The PDK used here is ASAP7 with modified .lib files: the timing, capacitance and power values were changed, while the .lef, .gds and wire RC files are unchanged. All results below are for the modified .lib, and differ from what the original PDK gives.

## config.mk

```make
export PLATFORM = asap7
export DESIGN_NAME = lfsr_grant_ctrl
export DESIGN_NICKNAME = d
export VERILOG_FILES = /design/src/rtl/lfsr_grant_ctrl.sv
export SDC_FILE = /design/constraint.sdc
export NUM_CORES = 1
export LEC_CHECK = 0
export BUFFER_PORTS_ARGS = -buffer_cell BUFx2_ASAP7_75t_R
export CELL_PAD_IN_SITES_DETAIL_PLACEMENT = 0
export CELL_PAD_IN_SITES_GLOBAL_PLACEMENT = 2
export CORE_MARGIN = 1
export CORE_UTILIZATION = 40
export CORNER = TC
export DETAILED_ROUTE_END_ITERATION = 8
export PLACE_DENSITY_LB_ADDON = 0.1
export SYNTH_ARGS = -nofsm -noshare
export SYNTH_HDL_FRONTEND = slang
export SYNTH_SLANG_ARGS = --single-unit
export TC_NLDM_LIB_FILES = /design/modified/asap7sc7p5t_AO_RVT_TT_nldm_211120.lib /design/modified/asap7sc7p5t_INVBUF_RVT_TT_nldm_220122.lib /design/modified/asap7sc7p5t_OA_RVT_TT_nldm_211120.lib /design/modified/asap7sc7p5t_SIMPLE_RVT_TT_nldm_211120.lib /design/modified/asap7sc7p5t_SEQ_RVT_TT_nldm_220123.lib
export TNS_END_PERCENT = 50
```

## constraint.sdc

```tcl
# times in ps, capacitances in fF
create_clock -name clk -period 620 [get_ports clk]
set_clock_uncertainty 5 [all_clocks]
set_input_delay 155 -clock clk [delete_from_list [all_inputs] [get_ports clk]]
set_output_delay 155 -clock clk [all_outputs]
set_load 1 [all_outputs]
```

## src/rtl/lfsr_grant_ctrl.sv

```systemverilog
// Round-robin scheduler sharing one Galois LFSR among four requesters.
// Each grant advances the LFSR a programmable number of steps and then
// delivers the resulting word to the granted requester.
module lfsr_grant_ctrl #(
  parameter int unsigned WIDTH = 8,
  parameter logic [WIDTH-1:0] TAPS = 8'hB8,
  parameter logic [WIDTH-1:0] SEED = 8'h01
) (
  input  logic             clk,
  input  logic             rst,
  input  logic [3:0]       req,
  input  logic [3:0]       steps,
  input  logic             seed_ld,
  input  logic [WIDTH-1:0] seed_in,
  output logic [3:0]       gnt,
  output logic             valid,
  output logic [WIDTH-1:0] data,
  output logic             busy
);

  typedef enum logic [1:0] {StIdle, StRun, StDone} state_e;

  state_e           state_q, state_d;
  logic [WIDTH-1:0] lfsr_q, lfsr_d;
  logic [WIDTH-1:0] data_q, data_d;
  logic [3:0]       cnt_q, cnt_d;
  logic [3:0]       gnt_q, gnt_d;
  logic [1:0]       last_q, last_d;
  logic             valid_q, valid_d;
  logic             busy_q, busy_d;

  logic [WIDTH-1:0] lfsr_next;
  logic [1:0]       win;
  logic             found;

  // Right-shift Galois step.
  assign lfsr_next = lfsr_q[0] ? ((lfsr_q >> 1) ^ TAPS) : (lfsr_q >> 1);

  // Round-robin search starting just after the last winner.
  always_comb begin
    win   = 2'd0;
    found = 1'b0;
    for (int i = 0; i < 4; i++) begin
      logic [1:0] idx;
      idx = last_q + 2'(i + 1);
      if (!found && req[idx]) begin
        found = 1'b1;
        win   = idx;
      end
    end
  end

  // Next-state and registered-output logic.
  always_comb begin
    state_d = state_q;
    lfsr_d  = lfsr_q;
    data_d  = data_q;
    cnt_d   = cnt_q;
    gnt_d   = gnt_q;
    last_d  = last_q;
    valid_d = 1'b0;
    busy_d  = busy_q;
    unique case (state_q)
      StIdle: begin
        if (seed_ld) begin
          // A zero seed would lock the LFSR, so fall back to SEED.
          lfsr_d = (seed_in == '0) ? SEED : seed_in;
        end else if (found) begin
          gnt_d   = 4'b0001 << win;
          cnt_d   = (steps == 4'd0) ? 4'd1 : steps;
          last_d  = win;
          busy_d  = 1'b1;
          state_d = StRun;
        end
      end
      StRun: begin
        lfsr_d = lfsr_next;
        cnt_d  = cnt_q - 4'd1;
        if (cnt_q == 4'd1) begin
          data_d  = lfsr_next;
          valid_d = 1'b1;
          state_d = StDone;
        end
      end
      StDone: begin
        gnt_d   = 4'b0000;
        busy_d  = 1'b0;
        state_d = StIdle;
      end
      default: state_d = StIdle;
    endcase
  end

  // State registers with asynchronous active-low reset.
  always_ff @(posedge clk or negedge rst) begin
    if (!rst) begin
      state_q <= StIdle;
      lfsr_q  <= SEED;
      data_q  <= '0;
      cnt_q   <= 4'd0;
      gnt_q   <= 4'b0000;
      last_q  <= 2'd3;
      valid_q <= 1'b0;
      busy_q  <= 1'b0;
    end else begin
      state_q <= state_d;
      lfsr_q  <= lfsr_d;
      data_q  <= data_d;
      cnt_q   <= cnt_d;
      gnt_q   <= gnt_d;
      last_q  <= last_d;
      valid_q <= valid_d;
      busy_q  <= busy_d;
    end
  end

  assign gnt   = gnt_q;
  assign valid = valid_q;
  assign data  = data_q;
  assign busy  = busy_q;

endmodule

```

## asap7_excerpts/config.mk

```make
# From asap7/config.mk (excerpt)
# A value set with ?= is a default, which the design's own settings replace.
export DONT_USE_CELLS          = *x1p*_ASAP7* *xp*_ASAP7*
export DONT_USE_CELLS          += SDF* ICG*
export PLACE_DENSITY ?= 0.60
export MIN_ROUTING_LAYER       ?= M2
export MIN_CLK_ROUTING_LAYER   ?= M4
export MAX_ROUTING_LAYER       ?= M7
```

## asap7_excerpts/tech.lef

```lef
# From asap7/lef/asap7_tech_1x_201209.lef (excerpt)
LAYER M1
  TYPE ROUTING ;
  DIRECTION VERTICAL ;
  PITCH 0.036 ;
  WIDTH 0.018 ;
END M1
LAYER M2
  TYPE ROUTING ;
  DIRECTION HORIZONTAL ;
  WIDTH 0.018 ;
  PITCH 0.045 0.036 ;
END M2
LAYER M3
  TYPE ROUTING ;
  DIRECTION VERTICAL ;
  PITCH 0.036 ;
  WIDTH 0.018 ;
END M3
LAYER M4
  TYPE ROUTING ;
  DIRECTION HORIZONTAL ;
  PITCH 0.048 ;
  WIDTH 0.024 ;
END M4
LAYER M5
  TYPE ROUTING ;
  DIRECTION VERTICAL ;
  PITCH 0.048 ;
  WIDTH 0.024 ;
END M5
LAYER M6
  TYPE ROUTING ;
  DIRECTION HORIZONTAL ;
  PITCH 0.064 ;
  WIDTH 0.032 ;
END M6
LAYER M7
  TYPE ROUTING ;
  DIRECTION VERTICAL ;
  PITCH 0.064 ;
  WIDTH 0.032 ;
  TYPE ROUTING ;
  DIRECTION VERTICAL ;
END M7
# From asap7/lef/asap7sc7p5t_28_R_1x_220121a.lef (excerpt)
SITE asap7sc7p5t
  CLASS CORE ;
  SIZE 0.054 BY 0.270 ;
END asap7sc7p5t
```

## asap7_excerpts/setRC.tcl

```tcl
# From asap7/setRC.tcl (excerpt)
# Resistance in kohm and capacitance in fF, per um of wire. Final timing uses extracted values instead.
set_layer_rc -layer M2 -resistance 4.62311E-02 -capacitance 1.84542E-01
set_layer_rc -layer M3 -resistance 3.63251E-02 -capacitance 1.53955E-01
set_layer_rc -layer M4 -resistance 2.03083E-02 -capacitance 1.89434E-01
set_layer_rc -layer M5 -resistance 1.93005E-02 -capacitance 1.71593E-01
set_layer_rc -layer M6 -resistance 1.18619E-02 -capacitance 1.76146E-01
set_layer_rc -layer M7 -resistance 1.25311E-02 -capacitance 1.47030E-01
set_wire_rc -signal -resistance 3.23151E-02 -capacitance 1.73323E-01
set_wire_rc -clock -resistance 5.13971E-02 -capacitance 1.44549E-01
```

## asap7_excerpts/modified/cells.lib

```liberty
/* modified .lib: these are not the original PDK's values */
/* An excerpt, not the whole library; the values are the modified ones that the flow read. Cells:
   for some kinds of gate, the type with the most instances after synthesis of run 1. It also covers
   part of the worst setup path after synthesis of run 1. Delay tables are given for some arcs of
   that path, cut to the rows and columns near its slews and loads. Of an arc's conditions, only
   those that set its delay on the path are kept. Further tables are examples, with their first few
   index points only. All files have the units and conditions of the first. Other cells, attributes
   and tables are omitted. */
/* /design/modified/asap7sc7p5t_AO_RVT_TT_nldm_211120.lib (modified) */
library (asap7sc7p5t_AO_RVT_TT_nldm_211120) {
  delay_model : table_lookup;
  capacitive_load_unit (1,ff);
  leakage_power_unit : "1pW";
  time_unit : "1ps";
  voltage_unit : "1V";
  nom_voltage : 0.7;
  lu_table_template (delay_template_7x7_x1) {
    variable_1 : input_net_transition;
    variable_2 : total_output_net_capacitance;
  }
  power_lut_template (power_template_7x7_x1) {
    variable_1 : input_transition_time;
    variable_2 : total_output_net_capacitance;
  }
  cell (AO21x2_ASAP7_75t_R) {
    area : 0.10206;
    pin (Y) {
      direction : output;
      function : "(A1 * A2) + (B)";
      timing () {
        related_pin : "A2";
        timing_sense : positive_unate;
        timing_type : combinational;
        cell_rise (delay_template_7x7_x1) {
          index_1 ("20, 40, 80");
          index_2 ("1.44, 2.88");
          values ( \
            "41.2922, 47.4584", \
            "50.181, 56.3394", \
            "61.875, 68.144" \
          );
        }
      }
    }
    pin (A1) {
      direction : input;
      capacitance : 0.573029;
    }
    pin (A2) {
      direction : input;
      capacitance : 0.588954;
    }
    pin (B) {
      direction : input;
      capacitance : 0.589619;
    }
  }
  cell (AO32x2_ASAP7_75t_R) {
    area : 0.13122;
    pin (Y) {
      direction : output;
      function : "(A1 * A2 * A3) + (B1 * B2)";
      timing () {
        related_pin : "B1";
        timing_sense : positive_unate;
        timing_type : combinational;
        when : "(A1 * A2 * !A3 * B2)";
        cell_rise (delay_template_7x7_x1) {
          index_1 ("20, 40, 80");
          index_2 ("1.44, 2.88");
          values ( \
            "54.6243, 61.9867", \
            "64.9068, 72.2515", \
            "81.0473, 88.7053" \
          );
        }
      }
    }
    pin (A1) {
      direction : input;
      capacitance : 0.523651;
    }
    pin (A2) {
      direction : input;
      capacitance : 0.429156;
    }
    pin (A3) {
      direction : input;
      capacitance : 0.477915;
    }
    pin (B1) {
      direction : input;
      capacitance : 0.457798;
    }
    pin (B2) {
      direction : input;
      capacitance : 0.413384;
    }
  }
  cell (AOI21x1_ASAP7_75t_R) {
    area : 0.11664;
    leakage_power () {
      value : 140.924;
    }
    pin (Y) {
      direction : output;
      function : "(!A1 * !B) + (!A2 * !B)";
      internal_power () {
        related_pin : "B";
        when : "(!A1 * !A2)";
        rise_power (power_template_7x7_x1) {
          index_1 ("5, 10");
          index_2 ("0.36, 0.72");
          values ( \
            "0.332291, 0.337461", \
            "0.324765, 0.331196" \
          );
        }
      }
    }
    pin (A1) {
      direction : input;
      capacitance : 1.1459;
    }
    pin (A2) {
      direction : input;
      capacitance : 0.992188;
    }
    pin (B) {
      direction : input;
      capacitance : 1.1684;
    }
  }
}
/* /design/modified/asap7sc7p5t_INVBUF_RVT_TT_nldm_220122.lib (modified) */
library (asap7sc7p5t_INVBUF_RVT_TT_nldm_211120) {
  lu_table_template (delay_template_7x7_x1) {
    variable_1 : input_net_transition;
    variable_2 : total_output_net_capacitance;
  }
  power_lut_template (power_template_7x7_x1) {
    variable_1 : input_transition_time;
    variable_2 : total_output_net_capacitance;
  }
  cell (BUFx2_ASAP7_75t_R) {
    area : 0.0729;
    leakage_power () {
      value : 152.797;
    }
    pin (Y) {
      direction : output;
      function : "A";
      timing () {
        related_pin : "A";
        timing_sense : positive_unate;
        timing_type : combinational;
        cell_rise (delay_template_7x7_x1) {
          index_1 ("5, 10, 20");
          index_2 ("1.44, 2.88, 5.76");
          values ( \
            "17.3105, 20.6996, 26.8069", \
            "19.1276, 22.4455, 28.6647", \
            "22.4298, 25.7702, 31.8505" \
          );
        }
      }
    }
    pin (A) {
      direction : input;
      capacitance : 0.539622;
    }
  }
  cell (INVx1_ASAP7_75t_R) {
    area : 0.04374;
    leakage_power () {
      value : 35.8112;
    }
    pin (Y) {
      direction : output;
      function : "!A";
      timing () {
        related_pin : "A";
        timing_sense : negative_unate;
        timing_type : combinational;
        cell_rise (delay_template_7x7_x1) {
          index_1 ("5, 10, 20");
          index_2 ("0.72, 1.44");
          values ( \
            "12.571, 17.9111", \
            "15.8328, 21.1409", \
            "21.0996, 27.7889" \
          );
        }
      }
      internal_power () {
        related_pin : "A";
        rise_power (power_template_7x7_x1) {
          index_1 ("5, 10, 20");
          index_2 ("0.72, 1.44");
          values ( \
            "0.155617, 0.159689", \
            "0.148783, 0.152625", \
            "0.146387, 0.148815" \
          );
        }
      }
    }
    pin (A) {
      direction : input;
      capacitance : 0.650924;
    }
  }
}
/* /design/modified/asap7sc7p5t_OA_RVT_TT_nldm_211120.lib (modified) */
library (asap7sc7p5t_OA_RVT_TT_nldm_211120) {
  lu_table_template (delay_template_7x7_x1) {
    variable_1 : input_net_transition;
    variable_2 : total_output_net_capacitance;
  }
  cell (OA21x2_ASAP7_75t_R) {
    area : 0.10206;
    leakage_power () {
      value : 195.604;
    }
    pin (Y) {
      direction : output;
      function : "(A1 * B) + (A2 * B)";
      timing () {
        related_pin : "A1";
        timing_sense : positive_unate;
        timing_type : combinational;
        cell_rise (delay_template_7x7_x1) {
          index_1 ("5, 10");
          index_2 ("1.44, 2.88");
          values ( \
            "22.0866, 25.9483", \
            "23.6792, 27.5382" \
          );
        }
      }
    }
    pin (A1) {
      direction : input;
      capacitance : 0.515856;
    }
    pin (A2) {
      direction : input;
      capacitance : 0.543949;
    }
    pin (B) {
      direction : input;
      capacitance : 0.532568;
    }
  }
}
/* /design/modified/asap7sc7p5t_SIMPLE_RVT_TT_nldm_211120.lib (modified) */
library (asap7sc7p5t_SIMPLE_RVT_TT_nldm_211120) {
  lu_table_template (delay_template_7x7_x1) {
    variable_1 : input_net_transition;
    variable_2 : total_output_net_capacitance;
  }
  cell (AND2x2_ASAP7_75t_R) {
    area : 0.08748;
    leakage_power () {
      value : 179.743;
    }
    pin (Y) {
      direction : output;
      function : "(A * B)";
      timing () {
        related_pin : "A";
        timing_sense : positive_unate;
        timing_type : combinational;
        cell_rise (delay_template_7x7_x1) {
          index_1 ("5, 10, 20");
          index_2 ("1.44, 2.88, 5.76");
          values ( \
            "21.1913, 25.099, 31.8882", \
            "22.5123, 26.4082, 33.2235", \
            "25.0299, 28.9191, 35.717" \
          );
        }
      }
    }
    pin (A) {
      direction : input;
      capacitance : 0.468826;
    }
    pin (B) {
      direction : input;
      capacitance : 0.510532;
    }
  }
  cell (NAND2x1_ASAP7_75t_R) {
    area : 0.08748;
    leakage_power () {
      value : 68.4266;
    }
    pin (Y) {
      direction : output;
      function : "(!A) + (!B)";
    }
    pin (A) {
      direction : input;
      capacitance : 0.990183;
    }
    pin (B) {
      direction : input;
      capacitance : 0.990331;
    }
  }
  cell (NAND2x2_ASAP7_75t_R) {
    area : 0.1458;
    pin (Y) {
      direction : output;
      function : "(!A) + (!B)";
      timing () {
        related_pin : "B";
        timing_sense : negative_unate;
        timing_type : combinational;
        cell_rise (delay_template_7x7_x1) {
          index_1 ("10, 20, 40");
          index_2 ("1.44, 2.88, 5.76");
          values ( \
            "18.8399, 24.4226, 35.177", \
            "24.615, 30.9623, 41.7266", \
            "32.9131, 41.4429, 55.0502" \
          );
        }
      }
    }
    pin (A) {
      direction : input;
      capacitance : 1.92205;
    }
    pin (B) {
      direction : input;
      capacitance : 2.03952;
    }
  }
  cell (NOR2x1_ASAP7_75t_R) {
    area : 0.08748;
    leakage_power () {
      value : 91.9103;
    }
    pin (Y) {
      direction : output;
      function : "(!A * !B)";
      timing () {
        related_pin : "A";
        timing_sense : negative_unate;
        timing_type : combinational;
        cell_rise (delay_template_7x7_x1) {
          index_1 ("5, 10");
          index_2 ("0.72, 1.44");
          values ( \
            "13.9592, 18.179", \
            "16.2207, 20.4739" \
          );
        }
      }
    }
    pin (A) {
      direction : input;
      capacitance : 1.02139;
    }
    pin (B) {
      direction : input;
      capacitance : 1.03752;
    }
  }
  cell (OR3x1_ASAP7_75t_R) {
    area : 0.08748;
    leakage_power () {
      value : 92.8593;
    }
    pin (Y) {
      direction : output;
      function : "(A) + (B) + (C)";
    }
    pin (A) {
      direction : input;
      capacitance : 0.721641;
    }
    pin (B) {
      direction : input;
      capacitance : 0.674736;
    }
    pin (C) {
      direction : input;
      capacitance : 0.675085;
    }
  }
  cell (OR4x2_ASAP7_75t_R) {
    area : 0.11664;
    pin (Y) {
      direction : output;
      function : "(A) + (B) + (C) + (D)";
      timing () {
        related_pin : "D";
        timing_sense : positive_unate;
        timing_type : combinational;
        cell_fall (delay_template_7x7_x1) {
          index_1 ("5, 10");
          index_2 ("2.88, 5.76");
          values ( \
            "71.7003, 82.2878", \
            "73.2181, 83.814" \
          );
        }
      }
    }
    pin (A) {
      direction : input;
      capacitance : 0.724987;
    }
    pin (B) {
      direction : input;
      capacitance : 0.672924;
    }
    pin (C) {
      direction : input;
      capacitance : 0.668955;
    }
    pin (D) {
      direction : input;
      capacitance : 0.6902;
    }
  }
  cell (TIEHIx1_ASAP7_75t_R) {
    area : 0.04374;
    leakage_power () {
      value : 0.94698;
    }
    pin (H) {
      direction : output;
      function : "1";
    }
  }
  cell (XOR2x2_ASAP7_75t_R) {
    area : 0.16038;
    leakage_power () {
      value : 258.439;
    }
    pin (Y) {
      direction : output;
      function : "(A * !B) + (!A * B)";
      timing () {
        related_pin : "A";
        timing_sense : positive_unate;
        timing_type : combinational;
        when : "!B";
        cell_rise (delay_template_7x7_x1) {
          index_1 ("5, 10");
          index_2 ("1.44, 2.88");
          values ( \
            "42.1071, 49.2483", \
            "44.3122, 51.4485" \
          );
        }
      }
    }
    pin (A) {
      direction : input;
      capacitance : 0.84717;
    }
    pin (B) {
      direction : input;
      capacitance : 0.894269;
    }
  }
}
/* /design/modified/asap7sc7p5t_SEQ_RVT_TT_nldm_220123.lib (modified) */
library (asap7sc7p5t_SEQ_RVT_TT_nldm_220123) {
  lu_table_template (delay_template_7x7) {
    variable_1 : input_net_transition;
    variable_2 : total_output_net_capacitance;
  }
  power_lut_template (passive_power_template_7x1) {
    variable_1 : input_transition_time;
  }
  cell (DFFASRHQNx1_ASAP7_75t_R) {
    area : 0.37908;
    leakage_power () {
      value : 236.615;
    }
    pin (QN) {
      direction : output;
      function : "IQN";
      timing () {
        related_pin : "CLK";
        timing_sense : non_unate;
        timing_type : rising_edge;
        cell_rise (delay_template_7x7) {
          index_1 ("5, 10, 20");
          index_2 ("0.72, 1.44, 2.88");
          values ( \
            "65.6461, 72.2849, 83.202", \
            "67.8537, 74.4904, 85.4149", \
            "72.1486, 78.8074, 89.7202" \
          );
        }
      }
    }
    pin (CLK) {
      direction : input;
      capacitance : 0.495302;
      internal_power () {
        when : "(!D * !RESETN * !SETN * !QN)";
        rise_power (passive_power_template_7x1) {
          index_1 ("5, 10");
          values ( \
            "0.395181, 0.39088" \
          );
        }
      }
    }
    pin (D) {
      direction : input;
      capacitance : 0.600997;
    }
    pin (RESETN) {
      direction : input;
      capacitance : 0.791575;
    }
    pin (SETN) {
      direction : input;
      capacitance : 1.15501;
    }
    ff (IQN,IQNN) {
      clear : "!SETN";
      clocked_on : "CLK";
      next_state : "!D";
      preset : "!RESETN";
    }
  }
}
```

The following results are with the modified .lib, not the original.
=== Cells and area after synthesis of run 1, for the excerpt's cell types ===
{| class="wikitable"
|+ Instances and area
! cell !! count !! total area (um^2)
|-
| INVx1 || 32 || 1.400
|-
| DFFASRHQNx1 || 30 || 11.372
|-
| AOI21x1 || 11 || 1.283
|-
| AND2x2 || 9 || 0.787
|-
| BUFx2 || 7 || 0.510
|-
| OA21x2 || 6 || 0.612
|-
| OR3x1 || 6 || 0.525
|-
| AO32x2 || 4 || 0.525
|-
| NAND2x1 || 4 || 0.350
|-
| NOR2x1 || 4 || 0.350
|-
| XOR2x2 || 3 || 0.481
|-
| NAND2x2 || 1 || 0.146
|-
| OR4x2 || 1 || 0.117
|-
| AO21x2 || 1 || 0.102
|-
| TIEHIx1 || 1 || 0.044
|-
| other types (15) || 52 || 5.599
|-
| all cells || 172 || 24.203
|}

=== Worst setup path after synthesis of run 1, arc by arc ===
OpenSTA, ideal clock, no wires.

* Path type: input port to flip-flop
* Input arrival: 155.0 ps

{| class="wikitable"
|+ Arcs
! cell !! pins !! edges !! input slew (ps) !! load (fF) !! arc delay (ps)
|-
| OR4x2 || D -> Y || fall -> fall || 0.0 || 3.69 || 73.1
|-
| NAND2x2 || B -> Y || fall -> rise || 36.5 || 1.42 || 31.3
|-
| AO21x2 || A2 -> Y || rise -> rise || 32.8 || 2.42 || 51.2
|-
| AO32x2 || B1 -> Y || rise -> rise || 27.5 || 0.60 || 54.2
|}

* Arrival: 364.9 ps
* Data required time: 578.5 ps
* Setup slack: 213.7 ps

The following results are with the modified .lib, not the original.
==> results of run 1 <==
## metrics by stage
step / total power [mW] / cell area, sq um
2_1_floorplan: 0.319 / 25.5
3_3_place_gp: 0.348 / 29.1
3_5_place_dp: 0.350 / 29.1
4_1_cts: 0.378 / 29.6
5_1_grt: 0.389 / 29.6
6_report: 0.376 / 29.6
## where the power goes
| part | switching, mW | total (mW) | internal [mW] |
|---|---|---|---|
| registers | 0.0278 | 0.172 | 0.144 |
| logic | 0.0716 | 0.174 | 0.103 |
| clock network | 0.0202 | 0.0296 | 0.00944 |
## synth_stat cells, types with 2 or more instances
master                    n
OA211x2_ASAP7_75t_R       4
AND3x1_ASAP7_75t_R        7
OAI21x1_ASAP7_75t_R       3
OR2x2_ASAP7_75t_R         5
AO221x1_ASAP7_75t_R       3
AO22x1_ASAP7_75t_R        6
OR4x1_ASAP7_75t_R         3
AND4x1_ASAP7_75t_R        2
OA21x2_ASAP7_75t_R        6
AND2x2_ASAP7_75t_R        9
NAND2x1_ASAP7_75t_R       4
INVx1_ASAP7_75t_R        32
OR3x1_ASAP7_75t_R         6
AO32x2_ASAP7_75t_R        4
XOR2x2_ASAP7_75t_R        3
DFFASRHQNx1_ASAP7_75t_R  30
AO21x1_ASAP7_75t_R       10
INVx2_ASAP7_75t_R         2
AO32x1_ASAP7_75t_R        3
BUFx2_ASAP7_75t_R         7
AOI21x1_ASAP7_75t_R      11
NOR2x1_ASAP7_75t_R        4
## sequential cells by signal, indices dropped and copies added (netlist names)
name / cells
data: 8
lfsr_q: 8
cnt_q: 4
gnt: 4
last_q: 2
state_q: 2
busy: 1
valid: 1
## per-layer routing
metal | share of wire, % | global-route usage (%)
M7 | 0 | 0
M6 | 0 | 0
M5 | 4.8 | 2.58
M4 | 7.9 | 2.60
M3 | 46 | 11.7
M2 | 41 | 13.4
## area by class of cell
type                    count  area (sq um)
multi-input cells          99          10.7
tie cells                  30          1.31
inverters                  35          1.59
flip-flops and latches     30          11.4
clock inverters             2         0.117
repair buffers             34          2.51
clock buffers               5         0.365
well taps                  56          1.63
fillers                   335          28.8
## worst max path at each step
stage                      startpoint              endpoint  slack (ps)  cells past startpoint
3_5_place_dp                   req[3]  cnt_q[3]$_DFFE_PN0P_         143                      5
4_1_cts        state_q[1]$_DFFE_PN0P_   data[4]$_DFFE_PN0P_         197                      5
3_3_place_gp                   req[3]  cnt_q[3]$_DFFE_PN0P_         150                      5
2_1_floorplan                  req[3]    gnt[0]$_DFFE_PN0P_         214                      4
6_report       state_q[1]$_DFFE_PN0P_   data[4]$_DFFE_PN0P_         196                      5
5_1_grt        state_q[1]$_DFFE_PN0P_   data[3]$_DFFE_PN0P_         184                      5
## logic make-up after synthesis
family,Yosys count
buf+inv,42
xor+xnor,3
other cells,1
simple gates,43
flops,30
compound gates,53
## layout by cell type (no fill, tap or decap), types with 4 or more instances in the layout
cell                     Yosys  layout
OA21x2_ASAP7_75t_R           6       6
OA211x2_ASAP7_75t_R          4       4
AO22x1_ASAP7_75t_R           6       6
OR3x1_ASAP7_75t_R            6       6
OR2x2_ASAP7_75t_R            5       5
NAND2x1_ASAP7_75t_R          4       4
NOR2x1_ASAP7_75t_R           4       4
TIEHIx1_ASAP7_75t_R          1      30
AO32x2_ASAP7_75t_R           4       4
INVx1_ASAP7_75t_R           32      32
AND3x1_ASAP7_75t_R           7       7
AND2x2_ASAP7_75t_R           9       9
AOI21x1_ASAP7_75t_R         11      11
AO21x1_ASAP7_75t_R          10      10
DFFASRHQNx1_ASAP7_75t_R     30      30
INVx2_ASAP7_75t_R            2       4
BUFx2_ASAP7_75t_R            7      37
==> summary.txt, run 1 <==
Number of warning messages in the yosys log - 1
Final hold viol count - 0
Fraction of layout cells with a size suffix above 1 - 33.6%
Worst-Margin Slew - 144 ps
# hold bufs at CTS - 0
Leakage power summed over all cells - 17.1 nW
Ordered list of cells on the worst path - BUFx3, INVx2, OR4x1, INVx2, OA21x2
Total grt overflow - 0
Kind of capture point of the worst setup path - flip-flop
Port Buffers - 32
DRC violation count after routing - 0
Post-layout worst setup margin - 196 ps
Total of endpoints with negative setup slack in the final report - 0
Minimum period implied by the final worst setup slack - 424 ps
Net count, final - 254
Worst-case hold slack - 82.3 ps
Type of element launching the critical path - flip-flop
Mean instance size in the synthesized netlist - 0.141 sq um
Result of the run - complete, no violations
Final non-filler cell total - 291
Area of the die - 95.6 sq um
CTS HTree Levels - 2
Final Core Density - 50.7%
Clock insertion delay at the later pin of the skew report - 51 ps
Data required time at the worst endpoint - 646 ps
Clock input transition at the sequential cells of the worst setup and hold paths - 29 ps
Worst path arrival time - 450 ps
Number of DRC markers after the initial detailed-route iteration - 20
TritonCTS clock tree - done
Cell accounting for the most synthesized area - DFFASRHQNx1_ASAP7_75t_R
Initial standard-cell utilization of the core - 41.5%
Number of cells on the worst reg-to-reg path - 5
Overall global routing resource usage - 6.16%
Average wire per cell in the routed design - 1.56 microns
Post-synthesis share of cell area spent on xor and xnor gates - 1.99%
Hold EP - lfsr_q[6]$_DFFE_PN0P_
Number of routed nets with antenna violations - 0
M2 wire length - 186 microns
Instance count after placement with tap cells included - 284
P&R area growth vs syn - 22.2%
Die Span Y - 9.78 microns
Class of the most critical setup path - reg2reg
Maximum number of buffers from clock root to sink - 2
Routed via count divided by cell count - 6.03
Slowest stage cell, crit path - OR4x1_ASAP7_75t_R
Worst vdd ir - 2.24 mV
Min-Delay Path Class - reg2reg
M3 WL - 210 microns
Floorplan die width - 9.78 microns
Wire length of the first global-routing pass - 764 microns
Slew headroom - 54.9%
Std-Cell Rows - 28
Routed wl M4 - 36 microns
Buf+Inv Stages, Crit Path - 3
Summed negative setup slack over all endpoints - 0 ps
Compound-cell area share of the yosys netlist - 25.7%
Delay of the slowest cell on the worst path - 113 ps
Setup slack on the worst flop-to-flop path - 196 ps
Startpoint of the worst register-to-register path - state_q[1]$_DFFE_PN0P_
Dominant combinational cell family by area after synthesis - compound AO/OA/AOI/OAI gates
Via total after detailed routing - 1,756
Via count of the first global-routing pass - 1,717
Number of cells on the worst hold path - 1
Max-cap viol count - 0
Root buf cell - BUFx2_ASAP7_75t_R
Count of state elements after synthesis - 30
Maximum fanout along the worst path - 14
Half-perimeter wire length after placement - 348 microns
Most prevalent standard cell on the critical path - INVx2_ASAP7_75t_R
DP Worst Slack - 143 ps
Cell Pwr Density - 12,700 nW/um^2
Antenna diode instance count - 0
Setup repair bufs after CTS - 0
Unrepaired setup endpoints after global routing - false
Area of the mapped netlist - 24.2 sq um
Crit path max-delay family - buffers and inverters
Inserted Clock Buffers - 5
Top_reg_cell synth - DFFASRHQNx1_ASAP7_75t_R
Fraction of synthesized cell area taken by the top area cell type - 47.0%
Std-Cell Core Area - 58.4 sq um
Total iterations of the first detailed-routing run - 2
Max-slew violations - 0
Total clock sinks - 30
Number of unique standard cell types used by synthesis - 30
RD Place Congestion - 0.560
Final cycle utilization of the critical path - 68.4%
Number of instances in the synthesized netlist - 172
Sequential fraction of the synthesis area - 47.0%
Count of pins on the block boundary - 33
Start point of the worst min-delay path - lfsr_q[6]$_DFFE_PN0P_
Endpoint of the most critical register-to-register path - data[4]$_DFFE_PN0P_
Top area cells in the synthesized netlist - DFFASRHQNx1_ASAP7_75t_R (47%), INVx1_ASAP7_75t_R (5.8%), AOI21x1_ASAP7_75t_R (5.3%)
Max Freq - 2360 MHz
Final wirelength - 455 microns
Resize count post-CTS - 0
Maximum number of pins on one net before global-route repair - 31
FFs w/ async S/R, synth - 100%
Fraction of the mapped netlist area in adder cells - 0%
Simple-gate area share of the yosys netlist - 16.5%
Power figures use the tool's default switching activity.
==> inputs of run 2 (changes only) <==
--- a/config.mk
+++ b/config.mk
@@ -9,7 +9,7 @@
 export CELL_PAD_IN_SITES_DETAIL_PLACEMENT = 0
 export CELL_PAD_IN_SITES_GLOBAL_PLACEMENT = 2
 export CORE_MARGIN = 1
-export CORE_UTILIZATION = 40
+export CORE_UTILIZATION = 37
 export CORNER = TC
 export DETAILED_ROUTE_END_ITERATION = 8
 export PLACE_DENSITY_LB_ADDON = 0.1
==> constraint.sdc (replaced) <==
# times in ps, capacitances in fF
create_clock -name clk -period 445 [get_ports clk]
set_clock_uncertainty 5 [all_clocks]
set_input_delay 111.25 -clock clk [delete_from_list [all_inputs] [get_ports clk]]
set_output_delay 111.25 -clock clk [all_outputs]
set_load 1 [all_outputs]
The following results are with the modified .lib, not the original.
==> run 2 against run 1 <==
  * Sequential power rose by 37%
  * Clock power rose by 49%
  * Via count rose by 3.5%
  * Cell area rose by 1.3%
  * Count of clock-buffer cells in the layout did not move
  * Critical path depth fell by 1
  * Register-to-register slack got worse by 120 ps
  * First-iteration DRC count rose by 140%
  * Largest cell class unchanged
  * Largest power group unchanged
==> summary.txt, run 2 (synthesis results as in run 1) <==
Result of the run - complete, no violations
Die Span Y - 10.1 microns
Most common cell after layout, fill and taps aside - BUFx2_ASAP7_75t_R
Max Freq - 2690 MHz
Type of element launching the critical path - flip-flop
TritonCTS clock tree - done
Slew headroom - 54.2%
Overall global routing resource usage - 6.00%
Clock input transition at the sequential cells of the worst setup and hold paths - 32 ps
Total iterations of the first detailed-routing run - 3
M2 Use GR - 13.0%
Average wire per cell in the routed design - 1.58 microns
Maximum number of pins on one net before global-route repair - 31
Clock insertion delay at the later pin of the skew report - 51 ps
Leakage power summed over all cells - 17.7 nW
Setup slack on the worst flop-to-flop path - 73 ps
Number of DRC markers after the initial detailed-route iteration - 48
Non-Filler Cell Area, Final - 30.0 sq um
Std-Cell Core Area - 63.0 sq um
Initial standard-cell utilization of the core - 38.4%
GR M3 Demand/Resource - 11.9%
Number of routed nets with antenna violations - 0
Fillers - 358
Delay of the slowest cell on the worst path - 102 ps
Area of placed instances - 29.4 sq um
Final hold viol count - 0
Max-slew violations - 0
DRC violation count after routing - 0
Worst-Margin Slew - 146 ps
Worst vdd ir - 3.14 mV
Final wirelength - 470 microns
Root buf cell - BUFx2_ASAP7_75t_R
Via count of the first global-routing pass - 1,724
Inserted Clock Buffers - 5
Total of endpoints with negative setup slack in the final report - 0
Via total after detailed routing - 1,818
Endpoint of the most critical register-to-register path - data[6]$_DFFE_PN0P_
Maximum number of buffers from clock root to sink - 2
Wire length of the first global-routing pass - 783 microns
Resize count post-CTS - 0
Floorplan die width - 10.1 microns
Class of the most critical setup path - reg2reg
Summed negative setup slack over all endpoints - 0 ps
Antenna diode instance count - 0
Startpoint of the worst register-to-register path - cnt_q[2]$_DFFE_PN0P_
Port Buffers - 32
CTS HTree Levels - 2
Data required time at the worst endpoint - 466 ps
Max-cap viol count - 0
Number of cells on the worst reg-to-reg path - 4
Half-perimeter wire length after placement - 367 microns
Start point of the critical path - cnt_q[2]$_DFFE_PN0P_
Final non-filler cell total - 297
Total clock sinks - 30
Fraction of layout cells with a size suffix above 1 - 34.7%
Setup repair bufs after CTS - 0
Worst path arrival time - 393 ps
Kind of capture point of the worst setup path - flip-flop
Area of the die - 102 sq um
Total grt overflow - 0
Slowest stage cell, crit path - DFFASRHQNx1_ASAP7_75t_R
Instance count after placement with tap cells included - 289
Min-Delay Path Class - in2async
Ordered list of cells on the worst path - NAND3x1, OR4x1, INVx2, AOI21x1
# hold bufs at CTS - 0
Minimum period implied by the final worst setup slack - 372 ps
Routed via count divided by cell count - 6.12
P&R area growth vs syn - 23.9%
Highest-count cells in the layout ignoring fill and taps - BUFx2_ASAP7_75t_R (37), INVx1_ASAP7_75t_R (32), DFFASRHQNx1_ASAP7_75t_R (30), TIEHIx1_ASAP7_75t_R (30), AOI21x1_ASAP7_75t_R (11)
Std-Cell Rows - 29
Crit path to - data[6]$_DFFE_PN0P_
RD Place Congestion - 0.545
Final cycle utilization of the critical path - 83.6%
Cell Pwr Density - 17,700 nW/um^2
Global routing M4 resource utilization - 2.60%
Unrepaired setup endpoints after global routing - false
GRT busiest layer - M2
Net count, final - 257
Maximum fanout along the worst path - 8
Count of pins on the block boundary - 33
==> run 2: area by class of cell <==
cell class | instances | area (sq um) | area share [%]
Clock inverter | 3 | 0.190 | 0.632
Tap cell | 58 | 1.69 | 5.64
Sequential cell | 30 | 11.4 | 37.9
Tie cell | 30 | 1.31 | 4.38
Clock buffer | 5 | 0.365 | 1.22
Multi-Input combinational cell | 99 | 10.7 | 35.7
Inverter | 35 | 1.59 | 5.30
Timing Repair Buffer | 37 | 2.77 | 9.24
==> run 2: critical path: cells and delay by family, from the launching register on <==
family,cells,cell delay [ps]
compound gates,1,39
buf+inv,1,64
flops,1,102
simple gates,2,133
==> run 2: report_power, final <==
part           total (mW)  switching (mW)  internal (mW)
Clock              0.0441          0.0298         0.0143
Sequential          0.235          0.0339          0.201
Combinational       0.251           0.106          0.145
Total               0.530           0.169          0.360
==> run 2: worst min path at each step <==
stage                          startpoint                    end  slack (ps)  depth (start not counted)
floorplan                             rst  last_q[0]$_DFFE_PN1P_          72                          0
global placement    lfsr_q[6]$_DFFE_PN0P_  lfsr_q[6]$_DFFE_PN0P_          80                          1
detailed placement  lfsr_q[6]$_DFFE_PN0P_  lfsr_q[6]$_DFFE_PN0P_          81                          1
CTS                                   rst        valid$_DFF_PN0_          63                          1
global route                          rst        valid$_DFF_PN0_          61                          1
finish                                rst        valid$_DFF_PN0_          60                          1
==> run 2: routing by layer <==
metal,part of all wire (%),wire (microns)
M2,39,185
M3,48,227
M4,8.7,41
M5,3.2,15
M6,0,0
M7,0,0
==> run 2: per-stage QoR <==
stage / total power [mW] / hold slack (ps) / util (%) / worst slack [ps]
final: 0.530 / 60.4 / 47.6 / 72.9
after global routing: 0.549 / 61.1 / 47.6 / 62.8
after CTS: 0.533 / 62.8 / 47.6 / 74.4
after detailed placement: 0.491 / 80.9 / 46.7 / 39.5
after global placement: 0.488 / 80.0 / 46.7 / 45.2
after floorplan: 0.445 / 72.1 / - / 82.4
==> inputs of run 3 (changes only) <==
==> constraint.sdc (replaced) <==
# times in ps, capacitances in fF
create_clock -name clk -period 350 [get_ports clk]
set_clock_uncertainty 5 [all_clocks]
set_input_delay 87.5 -clock clk [delete_from_list [all_inputs] [get_ports clk]]
set_output_delay 87.5 -clock clk [all_outputs]
set_load 1 [all_outputs]
The following results are with the modified .lib, not the original.
==> run 3 against run 2 <==
  * Count of clock-buffer cells in the layout stayed put
  * Combinational power is 36% higher
  * Critical path depth did not move
  * Final cell count is 4.7% higher
  * Power is 31% higher
  * Largest power group unchanged
  * Non-clock buffer count increased by 14
  * Sequential cell count unchanged
  * Utilization rose by 1.9 points
==> summary.txt, run 3 (synthesis results as in run 1) <==
Worst path arrival time - 382 ps
Resize count post-CTS - 0
Inserted Clock Buffers - 5
Die Span Y - 10.1 microns
M2 wire length - 185 microns
Std-Cell Rows - 29
Worst-Margin Slew - 85.0 ps
Fraction of layout cells with a size suffix above 1 - 38.3%
Delay of the slowest cell on the worst path - 103 ps
Max-slew violations - 0
Antenna diode instance count - 0
Root buf cell - BUFx2_ASAP7_75t_R
Total iterations of the first detailed-routing run - 3
Max Freq - 2940 MHz
Non-Filler Cell Area, Final - 31.2 sq um
Net count, final - 271
Half-perimeter wire length after placement - 378 microns
RD Place Congestion - 0.541
Total grt overflow - 0
Routed wl M4 - 35 microns
Overall global routing resource usage - 5.92%
Kind of capture point of the worst setup path - flip-flop
Highest-count cells in the layout ignoring fill and taps - BUFx2_ASAP7_75t_R (37), INVx1_ASAP7_75t_R (32), DFFASRHQNx1_ASAP7_75t_R (30), TIEHIx1_ASAP7_75t_R (30), BUFx3_ASAP7_75t_R (19)
Total clock sinks - 30
Port Buffers - 32
Area of placed instances - 30.6 sq um
Final cycle utilization of the critical path - 97.1%
Setup slack on the worst flop-to-flop path - 10 ps
Type of element launching the critical path - flip-flop
Slew headroom - 73.4%
Via count of the first global-routing pass - 1,742
Leakage power summed over all cells - 19.6 nW
Class of the most critical setup path - reg2reg
Min-Delay Path Class - in2async
Clock insertion delay at the later pin of the skew report - 51 ps
Maximum number of pins on one net before global-route repair - 18
Slowest stage cell, crit path - DFFASRHQNx1_ASAP7_75t_R
Via total after detailed routing - 1,828
Std-Cell Core Area - 63.0 sq um
Area of the die - 102 sq um
Average wire per cell in the routed design - 1.51 microns
Maximum number of buffers from clock root to sink - 2
Most common cell after layout, fill and taps aside - BUFx2_ASAP7_75t_R
Floorplan die width - 10.1 microns
Ordered list of cells on the worst path - NAND2x1, AO22x1, AOI221x1, AO32x2
P&R area growth vs syn - 28.9%
Count of pins on the block boundary - 33
Wire length of the first global-routing pass - 765 microns
Buf+Inv Stages, Crit Path - 0
DRC violation count after routing - 0
Total of endpoints with negative setup slack in the final report - 0
Number of routed nets with antenna violations - 0
Result of the run - complete, no violations
CTS HTree Levels - 2
Minimum period implied by the final worst setup slack - 340 ps
Worst-case hold slack - 19.9 ps
Final wirelength - 471 microns
Worst vdd ir - 3.88 mV
M3 WL - 227 microns
Cell Pwr Density - 22,200 nW/um^2
Final hold viol count - 0
Max-cap viol count - 0
Initial standard-cell utilization of the core - 38.4%
Routed via count divided by cell count - 5.88
Unrepaired setup endpoints after global routing - false
Crit path max-delay family - compound AO/OA/AOI/OAI gates
Data required time at the worst endpoint - 392 ps
Clock input transition at the sequential cells of the worst setup and hold paths - 34 ps
Number of DRC markers after the initial detailed-route iteration - 25
TritonCTS clock tree - done
Final Core Density - 49.5%
Maximum fanout along the worst path - 5
-- run 3: layer usage --
layer	vias up	track usage, %	part of all wire [%]
M2	1017	12.2	39
M7	-	0	0
M1	714	-	-
M4	26	2.47	7.4
M3	71	11.9	48
M5	0	2.41	4.9
M6	0	0	0
-- run 3: path summary, 6_finish.rpt --
path | from | to | depth (start not counted)
max reg2reg | last_q[1]$_DFFE_PN1P_ | gnt[0]$_DFFE_PN0P_ | 4
max | last_q[1]$_DFFE_PN1P_ | gnt[0]$_DFFE_PN0P_ | 4
min reg2reg | lfsr_q[6]$_DFFE_PN0P_ | lfsr_q[6]$_DFFE_PN0P_ | 1
min in group clk | steps[2] | cnt_q[2]$_DFFE_PN0P_ | 3
max in group asynchronous | rst | state_q[0]$_DFFE_PN0P_ | 2
min | rst | data[4]$_DFFE_PN0P_ | 1
-- run 3: through the flow --
| stage | setup WS [ps] | cells | total power [mW] | setup TNS [ps] |
|---|---|---|---|---|
| after floorplan | 8.32 | 201 | 0.566 | 0 |
| after global placement | -11.5 | 302 | 0.638 | -53.7 |
| after detailed placement | -13.3 | 302 | 0.641 | -70.1 |
| after CTS | 6.09 | 310 | 0.695 | 0 |
| after global routing | 0.200 | 311 | 0.715 | 0 |
| final | 10.2 | 311 | 0.693 | 0 |
-- run 3: worst reg2reg max path, delay by kind of cell (launching register included) --
kind / cells / stage delay [ps]
compound gates: 3 / 184
flops: 1 / 103
simple gates: 1 / 44
-- run 3: timing repair --
action                     CTS  global route
hold buffers                 0             0
setup endpoints to repair    0             4
setup buffers                0             1
-- run 3: final cells by class --
cell class	instances	area, sq um
flip-flops and latches	30	11.4
clock buffers	5	0.365
tie cells	30	1.31
well taps	58	1.69
inverters	35	1.59
multi-input cells	99	10.7
fillers	365	31.8
repair buffers	51	3.99
clock inverters	3	0.190
-- run 3: power by group --
part	switching, mW	internal [mW]
clock	0.0383	0.0182
sequential	0.0389	0.255
combinational	0.141	0.201
